**config.mk**
```make
export PLATFORM = asap7
export DESIGN_NAME = alt_run_detector
export DESIGN_NICKNAME = d
export VERILOG_FILES = /design/src/rtl/alt_det_pkg.sv /design/src/rtl/sat_counter.sv /design/src/rtl/alt_run_detector.sv
export SDC_FILE = /design/constraint.sdc
export NUM_CORES = 1
export LEC_CHECK = 0
export ABC_AREA = 1
export BUFFER_PORTS_ARGS = -buffer_cell BUFx4_ASAP7_75t_R
export CORE_ASPECT_RATIO = 1.75
export CORE_MARGIN = 1.5
export CORE_UTILIZATION = 35
export CORNER = BC
export DETAILED_ROUTE_END_ITERATION = 8
export GPL_TIMING_DRIVEN = 0
export PLACE_DENSITY = 0.54
export RECOVER_POWER = 25
export SYNTH_ARGS = -nofsm -noshare
export SYNTH_HDL_FRONTEND = slang
export SYNTH_SLANG_ARGS = --single-unit
```
**constraint.sdc**
```tcl
# times in ps, capacitances in fF
create_clock -name clk -period 330 [get_ports clk]
set_clock_uncertainty 5 [all_clocks]
set_input_delay 49.5 -clock clk [delete_from_list [all_inputs] [get_ports clk]]
set_output_delay 49.5 -clock clk [all_outputs]
set_load 2 [all_outputs]
```
**src/rtl/alt_det_pkg.sv**
```systemverilog
// Shared state encoding and saturating-increment helper for the alternating-run detector.
`timescale 1ns/1ps
package alt_det_pkg;

  typedef enum logic [1:0] {
    ST_IDLE  = 2'd0,
    ST_LAST0 = 2'd1,
    ST_LAST1 = 2'd2
  } state_e;

  // Increment value, holding at the all-ones value of a width-bit field.
  function automatic logic [31:0] sat_inc(input logic [31:0] value, input int unsigned width);
    logic [31:0] max_val;
    max_val = (32'd1 << width) - 32'd1;
    return (value >= max_val) ? value : value + 32'd1;
  endfunction

endpackage

```
**src/rtl/sat_counter.sv**
```systemverilog
// Registered saturating counter with synchronous clear and load-to-one.
`timescale 1ns/1ps
module sat_counter
  import alt_det_pkg::*;
#(
  parameter int W = 4
) (
  input  logic         clk,
  input  logic         rst,
  input  logic         clr_i,
  input  logic         load1_i,
  input  logic         inc_i,
  output logic [W-1:0] cnt_o
);

  logic [W-1:0] cnt_q;
  logic [W-1:0] cnt_d;

  // Clear beats load-to-one, which beats increment.
  always_comb begin
    cnt_d = cnt_q;
    if (clr_i) begin
      cnt_d = '0;
    end else if (load1_i) begin
      cnt_d = W'(1);
    end else if (inc_i) begin
      cnt_d = W'(sat_inc(32'(cnt_q), W));
    end
  end

  always_ff @(posedge clk or negedge rst) begin
    if (!rst) begin
      cnt_q <= '0;
    end else begin
      cnt_q <= cnt_d;
    end
  end

  assign cnt_o = cnt_q;

endmodule

```
**src/rtl/alt_run_detector.sv**
```systemverilog
// Serial alternating-bit run detector: tracks run length, pulses z on a hit, counts hits.
`timescale 1ns/1ps
module alt_run_detector
  import alt_det_pkg::*;
#(
  parameter int RUN_LEN = 4,
  parameter int CNT_W   = 4,
  parameter int OVERLAP = 1
) (
  input  logic             clk,
  input  logic             rst,
  input  logic             x,
  input  logic             x_valid,
  input  logic             clr,
  output logic             z,
  output logic [CNT_W-1:0] run_len,
  output logic [CNT_W-1:0] hit_cnt
);

  if (RUN_LEN < 2 || RUN_LEN > (1 << CNT_W) - 1) begin : g_bad_run_len
    $error("alt_run_detector: RUN_LEN %0d out of range for CNT_W %0d", RUN_LEN, CNT_W);
  end

  state_e           state_q, state_d;
  logic             z_q, z_d;
  logic [CNT_W-1:0] hit_cnt_q, hit_cnt_d;
  logic [CNT_W-1:0] run_len_q;
  logic [CNT_W-1:0] run_next;
  logic             run_clr, run_load1, run_inc;
  logic             hit;

  sat_counter #(.W(CNT_W)) u_run_cnt (
    .clk     (clk),
    .rst     (rst),
    .clr_i   (run_clr),
    .load1_i (run_load1),
    .inc_i   (run_inc),
    .cnt_o   (run_len_q)
  );

  always_comb begin
    state_d   = state_q;
    z_d       = 1'b0;
    run_clr   = clr;
    run_load1 = 1'b0;
    run_inc   = 1'b0;
    run_next  = run_len_q;
    hit       = 1'b0;
    if (clr) begin
      state_d = ST_IDLE;
    end else if (x_valid) begin
      state_d = x ? ST_LAST1 : ST_LAST0;
      if ((state_q == ST_LAST0 && x) || (state_q == ST_LAST1 && !x)) begin
        run_inc  = 1'b1;
        run_next = CNT_W'(sat_inc(32'(run_len_q), CNT_W));
      end else begin
        // IDLE, a repeated bit, or an unused encoding all start a fresh run.
        run_load1 = 1'b1;
        run_next  = CNT_W'(1);
      end
      if (OVERLAP != 0) begin
        hit = (run_next >= CNT_W'(RUN_LEN));
      end else begin
        hit = (run_next == CNT_W'(RUN_LEN));
        if (hit) begin
          state_d = ST_IDLE;
          run_clr = 1'b1;
        end
      end
      z_d = hit;
    end
    hit_cnt_d = clr ? '0 : hit_cnt_q + CNT_W'(z_d);
  end

  always_ff @(posedge clk or negedge rst) begin
    if (!rst) begin
      state_q   <= ST_IDLE;
      z_q       <= 1'b0;
      hit_cnt_q <= '0;
    end else begin
      state_q   <= state_d;
      z_q       <= z_d;
      hit_cnt_q <= hit_cnt_d;
    end
  end

  assign z       = z_q;
  assign run_len = run_len_q;
  assign hit_cnt = hit_cnt_q;

endmodule

```
Yosys cells after proc, flatten, opt, wreduce, memory -nomap -nowiden --
Index checks and enable logic that the tools add are counted.
Storage, ports and cells: register bits 11, memory bits (read-only) 0, input port bits 5, memories kept 0, output and inout port bits 9, latch bits 0, word-level logic and storage cells 35, memory bits (writable) 0
Cells by class: divide/modulo/power cells 0, $add $sub $neg 2, $mul 0, shift-type cells 0, equal/unequal tests 2, bitwise logic cells 0, reductions and logical operators 6, mux-type cells 19, order comparisons 2
Operators by type and width (count):
- two-way mux 4 bit | 8
- two-way mux 1 bit | 8
- two-way mux 2 bit | 3
- adder 4 x 1 -> 4 bit | 1
- adder 4 x 1 -> 4 bit (second input constant) | 1
- >= comparator 4 x 3 -> 1 bit (second input constant) | 1
- >= comparator 4 bit (second input constant) | 1
- nonzero test 3 bit | 1
- == test 2 x 1 -> 1 bit (second input constant) | 1
- == test 2 bit (second input constant) | 1
- logical AND 1 bit | 2
- nonzero test 2 bit | 1
- zero test 1 bit | 1
- logical OR 1 bit | 1

Depth between registers and ports, before layout --
Gate-level depths: netlist of the first run.
depth in word-level cells 11, mapped depth 7

Cells and area by module --
Synthesis of the first run repeated with hierarchy kept, for this count alone.
Unflattened totals: cell total of the unflattened synthesis 79, area, all modules 10.731 sq um
Modules (own cells, without submodules):
- alt_run_detector | times used 1, area each 6.503 sq um, seq. area each 2.654 sq um, cells each 45
- sat_counter | times used 1, area each 4.228 sq um, seq. area each 1.516 sq um, cells each 34

Least setup slack after synthesis of the first run --
Ideal clock, no wire load.
path type register to register, start point register u_run_cnt.cnt_q[1] (netlist: u_run_cnt.cnt_o[1]), end point register hit_cnt_q[0] (netlist: hit_cnt[0]), setup slack 172.6 ps, period minus slack after synthesis 157.4 ps, stages on the path, launching flop included 7, path buffers 0, library setup time 14.8 ps, arrival 137.7 ps, path through DFFASRHQNx1 INVx4 AOI211x1 INVx2 NAND2x1 NAND2x1 AND3x2
On the way: cells in the longest elaborated chain, start to end 10, elaborated cells between the ends (all ways) 11, those cells by class 2 x add/sub; 2 x order compare; 7 x mux
Ends and longest elaborated chain:
- start: declaration | RTL line sat_counter.sv:16 | logic [W-1:0] cnt_q;
- start signal: assignment | RTL line sat_counter.sv:35 | cnt_q <= cnt_d;
- adder 4 x 1 -> 4 bit / >= comparator 4 bit (equally long branches) | RTL line alt_det_pkg.sv:15 | return (value >= max_val) ? value : value + 32'd1;
- two-way mux 4 bit *
- two-way mux 4 bit * | RTL line alt_run_detector.sv:53 | if ((state_q == ST_LAST0 && x) || (state_q == ST_LAST1 && !x)) begin
- two-way mux 4 bit * | RTL line alt_run_detector.sv:51 | end else if (x_valid) begin
- two-way mux 4 bit * | RTL line alt_run_detector.sv:49 | if (clr) begin
- >= comparator 4 x 3 -> 1 bit * | RTL line alt_run_detector.sv:62 | hit = (run_next >= CNT_W'(RUN_LEN));
- two-way mux 1 bit * | RTL line alt_run_detector.sv:51
- two-way mux 1 bit *
- adder 4 x 1 -> 4 bit * | RTL line alt_run_detector.sv:72 | hit_cnt_d = clr ? '0 : hit_cnt_q + CNT_W'(z_d);
- two-way mux 4 bit * | RTL line alt_run_detector.sv:72
- net hit_cnt_d[0] | RTL line alt_run_detector.sv:26 | logic [CNT_W-1:0] hit_cnt_q, hit_cnt_d;
- end signal: assignment | RTL line alt_run_detector.sv:83 | hit_cnt_q <= hit_cnt_d;
- end: declaration | RTL line alt_run_detector.sv:26
The timed path passes the listed nets; every way through them passes the cells marked *. The select of a mux whose other input is x is not followed. A chain may end at the register's enable or synchronous reset.

Worst setup path in the final report of the first run --
start point register hit_cnt_q[0] (netlist: hit_cnt[0]), end point output port hit_cnt[0]
RTL lines:
- end: declaration | RTL line alt_run_detector.sv:17 | output logic [CNT_W-1:0] hit_cnt
No word-level cell between the ends.

==> reports/metrics.csv, run 1 <==
stage,metric,value,unit
synth,syn-instance-count,69,
floorplanning,initial_utilization,0.361,
drt,firstDrtPassIters,2,
clock_tree,root_buffer,BUFx2,
clock_tree,cts_tree,done,
clock_tree,hold_buffers,0,
global_routing,grt_max_degree,12,
global_routing,grtUsageTotal,0.0336,
layout,drive_above_1_share,0.365,
outcome,status,"finished, final reports clean",
critical_path,slowest_delay,52,ps
synth,synth_area,10.3,um2
synth,synth_flop_cell,DFFASRHQNx1,
pwr,p_leak,0.00621,uW
clock_tree,cts_buffer_depth,2,
layout,fin_nets,102,
drt,vias,669,
sta,setup_viol,0,
sta,fmax,5510,MHz
synth,yosysWarnings,1,
job,cap_violations,0,
floorplanning,die_w,7.09,um
layout,fillers,156,
sta,hold_viol,0,
place,globalplace.congestion,0.515,
place,preCtsSetupSlack,155,ps
critical_path,r2r_cells,6,
synth,ys_seq_area_frac,0.406,
critical_path,start_kind,flop,
drt,wl_per_cell,1.23,um
worst_hold_path,hold_path_class,primary input to async pin,
critical_path,worstPathArrival,127,ps
sta,slew_viol_final,0,
clock_tree,cts_resized,0,
synth,synth.distinct_cells,22,
clock_tree,cts_buffers,3,
sta,final.min_clock_period,182,ps
pwr,max-vdd-ir-drop,0.00117,V
drt,routed_wl,182,um
floorplanning,die_y,10.2,um
drt,drc,0,
sta,worst_pin_slew,38.1,ps
layout,final_common_cell,BUFx4,
layout,layout_common_cells,"BUFx4, DFFASRHQNx1, TIEHIx1",
place,port_buffers,13,
synth,ys_ff_latch,11,
clock_tree,postCtsSetupRepairBufs,0,
critical_path,cpLargestDelayFamily,flip-flops,
critical_path,rrSetupSlack,165,ps
synth,ys_async_sr_fraction,1.00,
place,post-dp-hpwl,152,um
sta,rsz0062_at_grt,no,
sta,post-route-period-util,0.550,
clock_tree,path_clk_slew,16,ps
floorplanning,ios,14,
synth,avgSynthCellArea,0.149,um2
layout,num_antenna_cells,0,
critical_path,worstSetupEndpointType,primary output,
critical_path,timing.rr.start,u_run_cnt.cnt_o[1]$_DFFE_PN0P_,
global_routing,overflow,0,
clock_tree,cts.sink_count,11,
critical_path,required,276,ps
global_routing,grt_pass1_wl,298,um
clock_tree,clk_latency,30,ps
drt,final_antenna_net_count,0,
critical_path,crit_type,flop to primary output,
layout,syn2layout_area_growth,34.5,%
sta,setup_tns,0,ps
drt,drt-vias-per-instance,4.52,
clock_tree,htreeDepth,1,
floorplanning,rows,26,
critical_path,crit_buf_inv,2,
critical_path,r2r-end,hit_cnt[0]$_DFF_PN0_,
critical_path,path_max_fanout,3,
global_routing,grt_pass1_vias,684,
floorplanning,die_area,72.1,um2
drt,drt-initial-drc-count,1,
sta,slew_headroom,0.881,
sta,worst_slack,148,ps
critical_path,critPathSlowestCell,DFFASRHQNx1,
critical_path,path_cells,"INVx1, BUFx4",
floorplanning,fp.coreArea,28.4,um2
pwr,power.density,5940,mW/mm2
## synthesized netlist by cell type (2+ instances only)
cell	count	area share
NOR2x1	2	0.017
INVx1	8	0.034
NAND2x1	7	0.060
INVx4	6	0.051
AO22x1	3	0.038
AND3x1	2	0.017
AO21x1	4	0.034
DFFASRHQNx1	11	0.41
INVx2	3	0.017
OAI21x1	4	0.045
NAND3x2	2	0.057
AOI21x1	6	0.068
NOR2x2	2	0.028
## through the flow
step           total power, uW  hold slack [ps]  area [um2]  cells  utilization
2_1_floorplan             44.5             27.6        10.7     79            -
3_3_place_gp              49.9             45.9        13.5    144        0.476
5_1_grt                   85.7             14.3        13.8    148        0.486
3_5_place_dp              50.2             46.7        13.5    144        0.476
4_1_cts                   83.3             13.1        13.8    148        0.487
6_report                  82.1             15.3        13.8    148        0.486
## report_power, final
group,leakage [uW],switching [uW],internal (uW),total [uW]
Clock,0.000174,17.0,16.1,33.0
Combinational,0.00492,11.1,6.23,17.3
Sequential,0.00112,1.40,30.3,31.7
Total,0.00621,29.4,52.6,82.1
## worst max path at each step
| stage | end | cells past startpoint | start | slack (ps) |
|---|---|---|---|---|
| CTS | hit_cnt[0] | 2 | hit_cnt[0]$_DFF_PN0_ | 147 |
| global placement | hit_cnt[0]$_DFF_PN0_ | 6 | clr | 155 |
| floorplan | hit_cnt[0]$_DFF_PN0_ | 6 | u_run_cnt.cnt_o[1]$_DFFE_PN0P_ | 173 |
| detailed placement | hit_cnt[0]$_DFF_PN0_ | 6 | clr | 155 |
| finish | hit_cnt[0] | 2 | hit_cnt[0]$_DFF_PN0_ | 148 |
| global route | hit_cnt[0] | 2 | hit_cnt[0]$_DFF_PN0_ | 144 |
## sequential cells by signal, summed over array words and instances (netlist names)
signal / flops
hit_cnt: 4
state_q: 2
u_run_cnt.cnt_o: 4
z: 1
## routing by layer
layer | global-route usage | part of all wire | vias to the layer above | routed length, um
M1 | - | - | 261 | -
M2 | 0.0561 | 0.33 | 369 | 60
M3 | 0.0740 | 0.55 | 30 | 100
M4 | 0.0157 | 0.060 | 9 | 11
M5 | 0.0170 | 0.049 | 0 | 9
M6 | 0 | 0 | 0 | 0
M7 | 0 | 0 | - | 0
## cell type report
type                       count  area (um2)  share of cell area
tie                           11       0.481              0.0348
clock buffer                   4       0.292              0.0211
inverter                      17        1.05              0.0760
sequential                    11        4.17               0.302
multi-input combinational     40        5.00               0.362
timing repair buffer          13        1.30              0.0940
tap                           52        1.52               0.110
## cell families (layout without fill, tap and decap cells)
| kind of cell | Yosys count | after routing | synth area share |
|---|---|---|---|
| compound gates | 20 | 20 | 0.224 |
| xor+xnor | 1 | 1 | 0.0156 |
| buf+inv | 17 | 34 | 0.102 |
| flops | 11 | 11 | 0.406 |
| other cells | 1 | 11 | 0.00426 |
| simple gates | 19 | 19 | 0.247 |
Note: power is estimated with default switching activity, not from simulation.
==> run 2, diff against run 1 <==
==> constraint.sdc (replaced) <==
# times in ps, capacitances in fF
create_clock -name clk -period 180 [get_ports clk]
set_clock_uncertainty 5 [all_clocks]
set_input_delay 27 -clock clk [delete_from_list [all_inputs] [get_ports clk]]
set_output_delay 27 -clock clk [all_outputs]
set_load 2 [all_outputs]
==> run 2 against run 1 <==
Effect of this change:
- combinational power increased by 86%
- worst hold slack got worse by 12 ps
- via count increased by 0.60%
- power increased by 84%
- sequential share of layout area decreased by 0.16 points
- core utilization increased by 0.26 points
- design area increased by 0.53%
- register-to-register slack got worse by 150 ps
- die area unchanged
- global-route usage unchanged
- clock-buffer cell count unchanged
- critical path type is now flop to flop
- largest power group unchanged
==> reports/metrics.csv, run 2 (synthesized netlist as in run 1, its figures left out) <==
stage,metric,value,unit
drt,dr_wl_m3,101,um
clock_tree,cts_buffer_depth,2,
floorplanning,die_w,7.09,um
global_routing,grt_pass1_wl,299,um
critical_path,crit_type,flop to flop,
place,port_buffers,13,
critical_path,rrSetupSlack,15,ps
floorplanning,ios,14,
clock_tree,root_buffer,BUFx2,
global_routing,grtUsageTotal,0.0336,
floorplanning,rows,26,
global_routing,overflow,0,
sta,slew_viol_final,0,
layout,utilization,0.488,
critical_path,worstPathArrival,177,ps
drt,drt-vias-per-instance,4.52,
place,dp_cells,144,
pwr,max-vdd-ir-drop,0.00215,V
drt,wl_m4,11,um
global_routing,grt_pass1_vias,692,
sta,setup_viol,0,
worst_hold_path,hold_path_class,primary input to flop,
clock_tree,cts_buffers,3,
sta,hold_viol,0,
clock_tree,clk_latency,30,ps
sta,worst_pin_slew,38.1,ps
floorplanning,die_area,72.1,um2
sta,final.min_clock_period,165,ps
floorplanning,fp.coreArea,28.4,um2
global_routing,grt_max_degree,12,
drt,final_antenna_net_count,0,
drt,firstDrtPassIters,2,
place,post-dp-hpwl,152,um
sta,setup_tns,0,ps
clock_tree,path_clk_slew,15,ps
place,globalplace.congestion,0.515,
sta,fmax,6050,MHz
critical_path,worstSetupEndpointType,flop,
drt,vias,673,
layout,num_antenna_cells,0,
sta,slew_headroom,0.881,
floorplanning,initial_utilization,0.361,
clock_tree,htreeDepth,1,
layout,layout_common_cells,"BUFx4, DFFASRHQNx1, TIEHIx1",
outcome,status,"finished, final reports clean",
floorplanning,die_y,10.2,um
clock_tree,cts.sink_count,11,
layout,drive_above_1_share,0.371,
sta,rsz0062_at_grt,no,
sta,post-route-period-util,0.918,
job,cap_violations,0,
drt,wl_m2,61,um
layout,design_area,13.9,um2
clock_tree,postCtsSetupRepairBufs,0,
drt,drt-initial-drc-count,1,
layout,syn2layout_area_growth,35.2,%
drt,wl_per_cell,1.23,um
place,place_area,13.5,um2
critical_path,required,192,ps
pwr,p_leak,0.00626,uW
clock_tree,cts_tree,done,
layout,layout.cells.non_filler,149,
drt,routed_wl,183,um
critical_path,start_kind,flop,
critical_path,path_max_fanout,5,
pwr,power.density,10900,mW/mm2
layout,fin_nets,103,
layout,final_common_cell,BUFx4,
drt,drc,0,
run 2: routing by layer:
metal,GRT usage,share of wire,up-vias
M2,0.0561,0.33,371
M1,-,-,263
M4,0.0157,0.060,9
M3,0.0740,0.55,30
M7,0,0,-
M6,0,0,0
M5,0.0170,0.049,0
run 2: area by class of cell:
class	count	area (um2)
fillers	156	14.6
multi-input cells	40	5.00
flip-flops and latches	11	4.17
well taps	52	1.52
repair buffers	14	1.37
inverters	17	1.05
tie cells	11	0.481
clock buffers	4	0.292
run 2: power by group:
group,internal [uW],switching [uW],leakage (uW)
Combinational,11.8,20.4,0.00496
Sequential,55.6,2.56,0.00112
Clock,29.5,31.1,0.000174
run 2: path summary, 6_finish.rpt:
check / startpoint / endpoint / cells past startpoint
worst max-delay path: u_run_cnt.cnt_o[1]$_DFFE_PN0P_ / hit_cnt[0]$_DFF_PN0_ / 6
worst min-delay path: clr / hit_cnt[1]$_DFF_PN0_ / 2
worst max register to register: u_run_cnt.cnt_o[1]$_DFFE_PN0P_ / hit_cnt[0]$_DFF_PN0_ / 6
worst min register to register: hit_cnt[3]$_DFF_PN0_ / hit_cnt[3]$_DFF_PN0_ / 3
max in group asynchronous: rst / hit_cnt[3]$_DFF_PN0_ / 2
min in group asynchronous: rst / u_run_cnt.cnt_o[3]$_DFFE_PN0P_ / 2
run 2: metrics by stage:
step,power [uW],hold WS [ps],setup WS (ps)
6_report,151,2.96,14.7
5_1_grt,158,1.25,8.94
4_1_cts,153,2.16,14.5
3_5_place_dp,92.0,31.4,17.3
3_3_place_gp,91.6,31.5,18.4
2_1_floorplan,81.6,5.10,22.6
run 2: worst max-delay path, stage by stage (launching register included):
cell and delay [ps]:
DFFASRHQNx1 53, INVx4 11, AOI211x1 24, INVx2 17, NAND2x1 11, NAND2x1 9, AND3x2 21
run 2: repair_timing:
action	4_1_cts	5_1_grt
resized for setup	0	0
hold buffers	1	0
endpoints found under the hold margin	11	0
==> run 3, diff against run 2 <==
--- a/config.mk
+++ b/config.mk
@@ -8,7 +8,6 @@
 export ABC_AREA = 1
 export BUFFER_PORTS_ARGS = -buffer_cell BUFx4_ASAP7_75t_R
 export CORE_ASPECT_RATIO = 1.75
-export CORE_MARGIN = 1.5
 export CORE_UTILIZATION = 35
 export CORNER = BC
 export DETAILED_ROUTE_END_ITERATION = 8
==> run 3 against run 2 <==
Effect of this change:
- flip-flop and latch count stayed put
- register-to-register slack hardly changed
- power is 0.54% higher
- die area is 23% lower
- global-route usage is 0.95 points higher
- worst hold slack worse by 0.18 ps
- highest routed layer unchanged
- largest cell class unchanged
- sequential share of layout area stayed put
- clock power is 1% higher
- fmax is 0.29% higher
- combinational power hardly changed
- worst setup slack better by 0.47 ps
==> reports/metrics.csv, run 3 (synthesized netlist as in run 1, its figures left out) <==
stage,metric,value,unit
critical_path,start_kind,flop,
layout,seq_area,4.17,um2
floorplanning,die_area,55.8,um2
outcome,status,"finished, final reports clean",
layout,final_common_cell,BUFx4,
layout,fin_nets,103,
critical_path,worstSetupEndpointType,flop,
pwr,power.density,10900,mW/mm2
critical_path,crit_type,flop to flop,
drt,routed_wl,174,um
critical_path,rrSetupSlack,15,ps
drt,vias,684,
critical_path,path_max_fanout,5,
sta,worst_pin_slew,37.5,ps
worst_hold_path,hold_end,hit_cnt[1]$_DFF_PN0_,
sta,post-route-period-util,0.916,
place,post-dp-hpwl,142,um
sta,fmax,6070,MHz
clock_tree,path_clk_slew,15,ps
layout,drive_above_1_share,0.371,
sta,hold_viol,0,
critical_path,timing.rr.start,state_q[1]$_DFFE_PN0P_,
job,cap_violations,0,
drt,drt-vias-per-instance,4.59,
sta,slew_viol_final,0,
layout,multi_input_area,5.00,um2
clock_tree,cts.sink_count,11,
critical_path,r2r_cells,6,
drt,drt-initial-drc-count,13,
clock_tree,cts_resized,0,
clock_tree,cts_tree,done,
place,globalplace.congestion,0.514,
sta,slew_headroom,0.883,
floorplanning,initial_utilization,0.361,
drt,drc,0,
sta,setup_viol,0,
clock_tree,cts_buffer_depth,2,
layout,syn2layout_area_growth,35.2,%
floorplanning,ios,14,
floorplanning,die_y,9.16,um
place,preCtsSetupSlack,17.8,ps
layout,fillers,154,
global_routing,overflow,0,
worst_hold_path,hold_path_class,primary input to flop,
floorplanning,die_w,6.09,um
clock_tree,clk_latency,30,ps
drt,final_antenna_net_count,0,
pwr,max-vdd-ir-drop,0.00218,V
global_routing,grtUsageTotal,0.0431,
clock_tree,root_buffer,BUFx2,
sta,rsz0062_at_grt,no,
global_routing,grt_max_degree,12,
drt,firstDrtPassIters,2,
clock_tree,cts_buffers,3,
critical_path,required,192,ps
clock_tree,htreeDepth,1,
layout,layout_common_cells,"BUFx4, DFFASRHQNx1, TIEHIx1",
layout,num_antenna_cells,0,
global_routing,grt_pass1_vias,704,
floorplanning,rows,26,
drt,wl_per_cell,1.17,um
critical_path,worstPathArrival,177,ps
worst_hold_path,whs_path_depth,2,
worst_hold_path,worstHoldStart,clr,
place,port_buffers,13,
floorplanning,fp.coreArea,28.4,um2
critical_path,r2r-end,hit_cnt[0]$_DFF_PN0_,
sta,final.min_clock_period,165,ps
sta,setup_tns,0,ps
global_routing,grt_pass1_wl,297,um
pwr,p_leak,0.00626,uW
sta,worst_slack,15.2,ps
## run 3: cell counts in the layout (fill, tap and decap cells not counted)
No cell type changed its count.
## run 3: routing by layer
metal  wire, um  global-route usage  up-vias
M1            -                   -      263
M2           51              0.0763      367
M3           98              0.0915       46
M4           18              0.0190        8
M5            5              0.0219        0
M6            0                   0        0
M7            0                   0        -
## run 3: stage by stage
stage	utilization	hold WS, ps	power (uW)	cell area (um2)	std cells
after global routing	0.488	1.59	157	13.9	149
after CTS	0.489	2.19	153	13.9	149
final	0.488	2.78	152	13.9	149
after global placement	0.476	31.5	91.5	13.5	144
after floorplan	-	5.10	81.6	10.7	79
after detailed placement	0.476	31.4	91.8	13.5	144
## run 3: how the worst max path moves through the flow
stage                                 to                      startpoint  slack, ps
floorplan           hit_cnt[0]$_DFF_PN0_  u_run_cnt.cnt_o[1]$_DFFE_PN0P_         23
global placement    hit_cnt[0]$_DFF_PN0_  u_run_cnt.cnt_o[0]$_DFFE_PN0P_         18
detailed placement  hit_cnt[0]$_DFF_PN0_          state_q[1]$_DFFE_PN0P_         18
CTS                 hit_cnt[0]$_DFF_PN0_          state_q[1]$_DFFE_PN0P_         15
global route        hit_cnt[0]$_DFF_PN0_          state_q[1]$_DFFE_PN0P_          9
finish              hit_cnt[0]$_DFF_PN0_          state_q[1]$_DFFE_PN0P_         15
## run 3: timing repair
| item | CTS | global route |
|---|---|---|
| hold buffers | 1 | 0 |
| hold endpoints to repair | 11 | 0 |
| setup buffers | 0 | 0 |
## run 3: power by group
part | internal [uW] | switching (uW) | total [uW]
registers | 55.5 | 2.61 | 58.2
clock network | 29.5 | 31.8 | 61.3
logic | 11.8 | 20.5 | 32.3
## run 3: cell type report
class / count / share of cell area
clock buffers: 4 / 0.0210
tie cells: 11 / 0.0347
multi-input cells: 40 / 0.360
inverters: 17 / 0.0756
well taps: 52 / 0.109
repair buffers: 14 / 0.0987
flip-flops and latches: 11 / 0.300
## run 3: critical path, stage by stage, from the launching register on
cell and delay (ps):
DFFASRHQNx1 51, INVx1 19, AOI21x1 14, NOR3x2 19, NAND2x1 12, NAND2x1 9, AND3x2 21
